===== src/rtl/ps2_kbd_ascii.sv =====
// PS/2 keyboard receiver with scan-code set 2 make/break decoding to an ASCII "held key" bus.
// Also provides the last raw byte, a new-key strobe and a sticky framing-error flag.
module ps2_kbd_ascii #(
    parameter int TIMEOUT     = 50000,
    parameter int SYNC_STAGES = 2
) (
    input  logic       clk,
    input  logic       rst_n,
    input  logic       ps2_clk,
    input  logic       ps2_data,
    output logic [7:0] kbdata,
    output logic       key_pulse,
    output logic [7:0] scan_code,
    output logic       frame_err
);
    localparam int TW = $clog2(TIMEOUT + 1);
    localparam logic [TW-1:0] TO_MAX = TW'(TIMEOUT - 1);
    localparam logic [TW-1:0] TO_ONE = TW'(1);

    typedef enum logic [1:0] {IDLE, SHIFT, PARITY, STOP} rx_state_t;

    rx_state_t              state_q;
    logic [SYNC_STAGES-1:0] clk_sync_q;
    logic [SYNC_STAGES-1:0] data_sync_q;
    logic                   clk_prev_q;
    logic [3:0]             n_q;
    logic [7:0]             shift_q;
    logic                   par_q;
    logic [TW-1:0]          to_cnt_q;
    logic                   err_q;
    logic [7:0]             kbdata_q, kbdata_d;
    logic                   key_pulse_q, key_pulse_d;
    logic [7:0]             scan_code_q, scan_code_d;
    logic                   brk_q, brk_d;
    logic                   ext_q, ext_d;
    logic                   clk_s, data_s, fall_s, par_ok_s, accept_s;
    logic [7:0]             mapped_s;

    function automatic logic [7:0] scan_to_ascii(input logic [7:0] sc);
        case (sc)
            8'h1C: scan_to_ascii = 8'h41;  8'h32: scan_to_ascii = 8'h42;
            8'h21: scan_to_ascii = 8'h43;  8'h23: scan_to_ascii = 8'h44;
            8'h24: scan_to_ascii = 8'h45;  8'h2B: scan_to_ascii = 8'h46;
            8'h34: scan_to_ascii = 8'h47;  8'h33: scan_to_ascii = 8'h48;
            8'h43: scan_to_ascii = 8'h49;  8'h3B: scan_to_ascii = 8'h4A;
            8'h42: scan_to_ascii = 8'h4B;  8'h4B: scan_to_ascii = 8'h4C;
            8'h3A: scan_to_ascii = 8'h4D;  8'h31: scan_to_ascii = 8'h4E;
            8'h44: scan_to_ascii = 8'h4F;  8'h4D: scan_to_ascii = 8'h50;
            8'h15: scan_to_ascii = 8'h51;  8'h2D: scan_to_ascii = 8'h52;
            8'h1B: scan_to_ascii = 8'h53;  8'h2C: scan_to_ascii = 8'h54;
            8'h3C: scan_to_ascii = 8'h55;  8'h2A: scan_to_ascii = 8'h56;
            8'h1D: scan_to_ascii = 8'h57;  8'h22: scan_to_ascii = 8'h58;
            8'h35: scan_to_ascii = 8'h59;  8'h1A: scan_to_ascii = 8'h5A;
            8'h45: scan_to_ascii = 8'h30;  8'h16: scan_to_ascii = 8'h31;
            8'h1E: scan_to_ascii = 8'h32;  8'h26: scan_to_ascii = 8'h33;
            8'h25: scan_to_ascii = 8'h34;  8'h2E: scan_to_ascii = 8'h35;
            8'h36: scan_to_ascii = 8'h36;  8'h3D: scan_to_ascii = 8'h37;
            8'h3E: scan_to_ascii = 8'h38;  8'h46: scan_to_ascii = 8'h39;
            8'h29: scan_to_ascii = 8'h20;  8'h5A: scan_to_ascii = 8'h0D;
            default: scan_to_ascii = 8'h00;
        endcase
    endfunction

    assign clk_s    = clk_sync_q[SYNC_STAGES-1];
    assign data_s   = data_sync_q[SYNC_STAGES-1];
    assign fall_s   = clk_prev_q & ~clk_s;
    assign par_ok_s = ^{shift_q, par_q};
    assign accept_s = fall_s && (state_q == STOP) && data_s && par_ok_s;

    // Input synchronisers, frame receiver FSM, idle timeout and sticky error flag.
    always_ff @(posedge clk) begin
        if (!rst_n) begin
            clk_sync_q  <= {SYNC_STAGES{1'b1}};
            data_sync_q <= {SYNC_STAGES{1'b1}};
            clk_prev_q  <= 1'b1;
            state_q     <= IDLE;
            n_q         <= 4'd0;
            shift_q     <= 8'h00;
            par_q       <= 1'b0;
            to_cnt_q    <= '0;
            err_q       <= 1'b0;
        end else begin
            clk_sync_q  <= {clk_sync_q[SYNC_STAGES-2:0], ps2_clk};
            data_sync_q <= {data_sync_q[SYNC_STAGES-2:0], ps2_data};
            clk_prev_q  <= clk_s;
            if (fall_s) begin
                to_cnt_q <= '0;
                case (state_q)
                    IDLE: begin
                        if (!data_s) begin
                            state_q <= SHIFT;
                            n_q     <= 4'd0;
                        end else begin
                            err_q   <= 1'b1;
                        end
                    end
                    SHIFT: begin
                        shift_q <= {data_s, shift_q[7:1]};
                        n_q     <= n_q + 4'd1;
                        if (n_q == 4'd7) begin
                            state_q <= PARITY;
                        end
                    end
                    PARITY: begin
                        par_q   <= data_s;
                        state_q <= STOP;
                    end
                    STOP: begin
                        if (!(data_s && par_ok_s)) begin
                            err_q <= 1'b1;
                        end
                        state_q <= IDLE;
                    end
                    default: state_q <= IDLE;
                endcase
            end else if (state_q != IDLE) begin
                // A stalled partial frame is dropped silently; the error flag is left alone.
                if (to_cnt_q == TO_MAX) begin
                    state_q  <= IDLE;
                    to_cnt_q <= '0;
                end else begin
                    to_cnt_q <= to_cnt_q + TO_ONE;
                end
            end else begin
                to_cnt_q <= '0;
            end
        end
    end

    // Make/break decoder; extended-prefixed keys map to 0 but still consume the flags.
    always_comb begin
        kbdata_d    = kbdata_q;
        key_pulse_d = 1'b0;
        scan_code_d = scan_code_q;
        brk_d       = brk_q;
        ext_d       = ext_q;
        mapped_s    = ext_q ? 8'h00 : scan_to_ascii(shift_q);
        if (accept_s) begin
            scan_code_d = shift_q;
            if (shift_q == 8'hF0) begin
                brk_d = 1'b1;
            end else if (shift_q == 8'hE0) begin
                ext_d = 1'b1;
            end else begin
                if (brk_q) begin
                    if (mapped_s == kbdata_q) begin
                        kbdata_d = 8'h00;
                    end else begin
                        kbdata_d = kbdata_q;
                    end
                end else begin
                    kbdata_d    = mapped_s;
                    key_pulse_d = (mapped_s != 8'h00);
                end
                brk_d = 1'b0;
                ext_d = 1'b0;
            end
        end else begin
            kbdata_d = kbdata_q;
        end
    end

    // Decoder state and registered outputs.
    always_ff @(posedge clk) begin
        if (!rst_n) begin
            kbdata_q    <= 8'h00;
            key_pulse_q <= 1'b0;
            scan_code_q <= 8'h00;
            brk_q       <= 1'b0;
            ext_q       <= 1'b0;
        end else begin
            kbdata_q    <= kbdata_d;
            key_pulse_q <= key_pulse_d;
            scan_code_q <= scan_code_d;
            brk_q       <= brk_d;
            ext_q       <= ext_d;
        end
    end

    assign kbdata    = kbdata_q;
    assign key_pulse = key_pulse_q;
    assign scan_code = scan_code_q;
    assign frame_err = err_q;

endmodule

===== config.mk =====
export PLATFORM = ihp-sg13g2
export DESIGN_NAME = ps2_kbd_ascii
export DESIGN_NICKNAME = d
export VERILOG_FILES = /design/src/rtl/ps2_kbd_ascii.sv
export SDC_FILE = /design/constraint.sdc
export NUM_CORES = 1
export LEC_CHECK = 0
export BUFFER_PORTS_ARGS = -buffer_cell sg13g2_buf_2
export CAP_MARGIN = 20
export CORE_ASPECT_RATIO = 0.9
export CORE_MARGIN = 20
export CORE_UTILIZATION = 40
export DETAILED_ROUTE_END_ITERATION = 10
export SLEW_MARGIN = 20
export SYNTH_ARGS = -nofsm -noshare
export SYNTH_HDL_FRONTEND = slang
export SYNTH_SLANG_ARGS = --single-unit

===== constraint.sdc =====
create_clock -name clk -period 1.9 [get_ports clk]
set_input_delay 0.285 -clock clk [delete_from_list [all_inputs] [get_ports clk]]
set_output_delay 0.285 -clock clk [all_outputs]
set_load 0.1 [all_outputs]

# Word level (Yosys, flattened, before mapping)
# Memory sizes are Yosys's and may differ from the RTL's. A register that Yosys moved wholly into a read port is not among the register bits.
# Index checks and enable logic that the tools add are counted.
[totals]
mem_bits_ro = 896
word_cells = 81
regBits = 56
mem_count = 1
out_inout_bits = 18
[memory_table]
columns = ["name", "words", "word_bits", "read_ports", "rd_ports_with_merged_regs", "wr", "line", "text"]
rows = [
  ["(no name shown)", 128, 7, 1, 1, 0, "40", "case (sc)"],
]
[op_classes]
add_sub_neg = 2
n_mux = 20
bitwise = 7
reduce_logical = 22
n_eq_ne = 15
[ops]
columns = ["operator", "n"]
rows = [
  ["2-to-1 mux 8 bit", 4],
  ["adder 16 x 1 -> 16 bit, second input constant", 1],
  ["equality test 16 bit, second input constant", 1],
  ["equality test 8 bit, second input constant", 2],
  ["2-to-1 mux 7 bit", 2],
  ["AND reduction 4 bit", 3],
  ["2-to-1 mux 2 bit", 5],
  ["nonzero test 2 bit", 5],
  ["parity 9 bit", 1],
  ["equality test 8 bit", 1],
  ["inequality test 2 bit, second input constant", 4],
  ["case mux 2 bit (4 select lines)", 1],
  ["case mux 4 bit (2 select lines)", 1],
  ["AND reduction 2 bit", 4],
  ["nonzero test 8 bit", 1],
  ["inequality test 3 bit, second input constant", 2],
  ["NOT 1 bit", 6],
  ["2-to-1 mux 1 bit", 5],
  ["OR reduction 5 bit", 1],
  ["adder 4 x 1 -> 4 bit, second input constant", 1],
  ["equality test 2 bit, second input constant", 2],
  ["equality test 4 x 3 -> 1 bit, second input constant", 1],
  ["logical AND 1 bit", 4],
  ["2-to-1 mux 4 bit", 1],
  ["7 further kinds", 7],
]

# Depth between registers and ports, before layout
[logic_depth]
depth_word = 7
mapped_depth = 11

# Least setup slack after synthesis
# OpenSTA, ideal clock, no wires.
[synth_path]
kind = "register to register"
start = "reg kbdata_q[5] (netlist: kbdata[5])"
end = "reg kbdata_q[2] (netlist: kbdata[2])"
stages_incl_launch_ff = 9
arrival_ps = 1297
slack_ps = 484
setup_ps = 119
required_time_ps = 1781
cell_sequence = "dfrbpq_1 -> xnor2_1 -> a22oi_1 -> o21ai_1 -> nand4_1 -> a22oi_1 -> buf_1 -> nor2b_1 -> a21o_1"
[synth_between]
elab_chain_len = 3
[synth_lines]
columns = ["element", "line", "text"]
rows = [
  ["start: declaration", "31", "logic [7:0] kbdata_q, kbdata_d;"],
  ["start signal: assignment", "172", "kbdata_q <= kbdata_d;"],
  ["equality test 8 bit", "146", "if (mapped_s == kbdata_q) begin"],
  ["inequality test 2 x 1 -> 1 bit (no source line)", "--", ""],
  ["AND reduction 4 bit (no source line)", "--", ""],
]
# No other way between the ends.
# A chain may end at the register's enable or synchronous reset.

==> flow_summary.ini <==
[yosys]
synth-compound-area-share_pct = 18.1
synth-simple-area-share_pct = 26.7
synth-seq-cells = 62
synth_warnings = 1
synth_comb_area_leader = simple AND/OR/NAND/NOR gates
yosysUniqueCellTypes = 38
syn-cell-area_sq_um = 7610
yosys-mux-area-fraction_pct = 1.91
synth-xor-area-share_pct = 5.34
syn_inst = 534
avgSynthCellArea_sq_um = 14.3
yosysSeqAreaShare_pct = 39.9

[floorplan]
die_w_um = 185
fp-row-count = 33
start_util_pct = 42.1
pin_count = 22
die_area_sq_um = 31700
die_y_um = 171
tap_cells = 0
coreArea_sq_um = 18100

[global_route]
grt_pass1_wl_um = 24200
antenna_found_initial = 0
grt_max_degree = 17
first_global_vias = 3919
overflow = 0
grt_use_total_pct = 6.67

[final_layout]
layout.nets = 630
syn_to_final_growth_pct = 15.4
drive_above_1_share_pct = 8.15
diodes = 0
final_area_sq_um = 8790

[run_status]
status = finished, violations left
violations = fanout limit

[detailed_routing]
ant_nets = 0
wl_metal3_um = 7220
routedWlPerCell_um = 24.4
routed_wl_um = 15300
vias = 3964
drcViolationCount = 0
drt_iter0_markers = 250
via_per_inst = 6.33
drt-metal2-wl_um = 7030
dr.pass1.iters = 4
metal4_length_um = 937

[timing]
grt_setup_unrepaired = no
fmax_mhz = 562
worst_slew_pin_slew_ns = 0.399
slew_headroom_pct = 84.1
fin_setup_tns_ns = 0
finalHoldViolCount = 0
slew_viol_final = 0
period_share_pct = 93.7
fin_skew_ns = 0.00756
drv_fanout = 1
setup-violations-final = 0
min_period_ns = 1.78

[critical_path]
worstPathRequired_ns = 2.05
r2r_setup_slack_ns = 0.12
path_cells = nor2b_1, buf_1, nand2_2, buf_1, a21oi_1, o21ai_1, o21ai_1, a221oi_1, o21ai_1
path_max_fanout = 8
arrival_ns = 1.93
start_kind = register
slowest_delay_ns = 0.24
worst_path_max_delay_cell = nor2b_1
cp-end-kind = register
crit_type = register to register
crit_top_cell = o21ai_1

[clock_tree]
post-cts-setup-buffers = 0
numCtsBuffers = 17
cts_resized = 0
cts.path.max_buffers = 2
cts_tree = built
path_clk_slew_ns = 0.03
clkLatencyLatePin_ns = 0.29
cts_sinks = 62
ctsHtreeMaxLevel = 4
root_buffer = buf_8
cts_hold_buf = 0

[place]
io_buffer_count = 20
post_dp_cell_area_sq_um = 8030
gp_congestion = 0.530
dpl.hpwl_um = 11800

[power_and_ir_drop]
p_leak_nw = 625
power_density_nw_per_um2 = 406
irDropWorstVdd_mv = 11.2

[hold_path]
hp-class = input port to register

[job]
drv_cap = 0
layer usage:
metal	vias to the layer above	part of all wire (%)	track usage, %
Metal5	-	0.60	0.190
Metal3	174	47	11.2
Metal4	10	6.1	0.215
Metal1	2002	-	-
Metal2	1778	46	15.5
logic make-up after synthesis:
family / Yosys count
XOR/XNOR: 28
other: 2
flip-flops: 62
multiplexers: 8
buffers and inverters: 65
AO/OA/AOI/OAI: 137
AND/OR/NAND/NOR: 232
Yosys cell counts (all sizes together):
master,n,area share (%)
nand4,10,1.4
and2,11,1.3
and3,4,0.67
or4,1,0.19
or3,3,0.50
a221oi,10,1.9
nand3b,1,0.17
tiehi,1,0.095
xor2,9,1.7
nand2b,17,2.0
o21ai,53,6.3
dfrbpq,62,40
and4,4,0.76
nor2b,23,2.8
a22oi,15,2.1
nand3,18,2.1
a21oi,46,5.6
xnor2,19,3.6
nand2,46,4.5
tielo,1,0.095
or2,7,0.83
nor2,62,6.0
a21o,13,2.2
nor3,18,2.2
mux2,8,1.9
nor4,7,1.0
buf,49,6.7
inv,16,1.2
power by group:
| group | total [mW] | switching (mW) | internal, mW |
|---|---|---|---|
| clock | 1.74 | 0.485 | 1.26 |
| combinational | 0.0547 | 0.0441 | 0.0105 |
| sequential | 1.77 | 0.00231 | 1.76 |
| total | 3.56 | 0.531 | 3.03 |
final timing paths:
check | startpoint | to | cells past startpoint
max | clk_prev_q | register | 9
min | ps2_clk | clk_sync_q[0] | 2
max reg2reg | clk_prev_q | register | 9
min reg2reg | data_sync_q[0] | data_sync_q[1] | 1
placed cells by master, fill, tap and decap left out, types with 2 or more instances in the layout:
cell type | netlist | layout
nand2b_1 | 17 | 17
and4_1 | 4 | 4
a21o_1 | 13 | 13
or2_1 | 7 | 7
buf_1 | 21 | 39
nor2b_1 | 21 | 21
buf_16 | 0 | 16
nor4_1 | 7 | 7
nand3_1 | 18 | 18
or3_1 | 3 | 3
a221oi_1 | 10 | 10
nor3_1 | 17 | 17
nor2b_2 | 2 | 2
inv_1 | 14 | 16
inv_2 | 2 | 2
tiehi | 1 | 62
nand2_2 | 3 | 3
nor2_1 | 60 | 60
mux2_1 | 8 | 8
nand4_1 | 10 | 10
nor2_2 | 2 | 2
xnor2_1 | 19 | 19
buf_2 | 17 | 22
and2_1 | 11 | 11
xor2_1 | 9 | 9
and3_1 | 3 | 3
nand2_1 | 43 | 43
a21oi_1 | 45 | 45
dfrbpq_1 | 62 | 62
a22oi_1 | 15 | 15
o21ai_1 | 53 | 53
worst max-delay path: cells and delay by family (launching register included):
kind	cells	cell delay, ns
compound gates	5	0.63
buf+inv	2	0.44
simple gates	2	0.41
flops	1	0.18
per-stage QoR:
stage / hold slack, ns / std cells / power, mW / utilization [%] / worst slack, ns
finish: 0.162 / 626 / 3.56 / 48.6 / 0.120
global route: 0.156 / 626 / 3.66 / 48.6 / 0.0441
CTS: 0.148 / 626 / 3.60 / 48.6 / 0.171
detailed placement: 0.261 / 607 / 1.83 / 44.4 / 0.178
global placement: 0.256 / 607 / 1.83 / 44.4 / 0.208
floorplan: 0.253 / 595 / 1.82 / - / 0.484
area by class of cell:
class	count	area, sq um
Sequential cell	62	3040
Multi-Input combinational cell	405	3960
Tie cell	63	457
Clock buffer	17	749
Clock inverter	2	10.9
Fill cell	1075	9300
Inverter	16	90.7
Timing Repair Buffer	61	483
(Power assumes the default switching activity.)
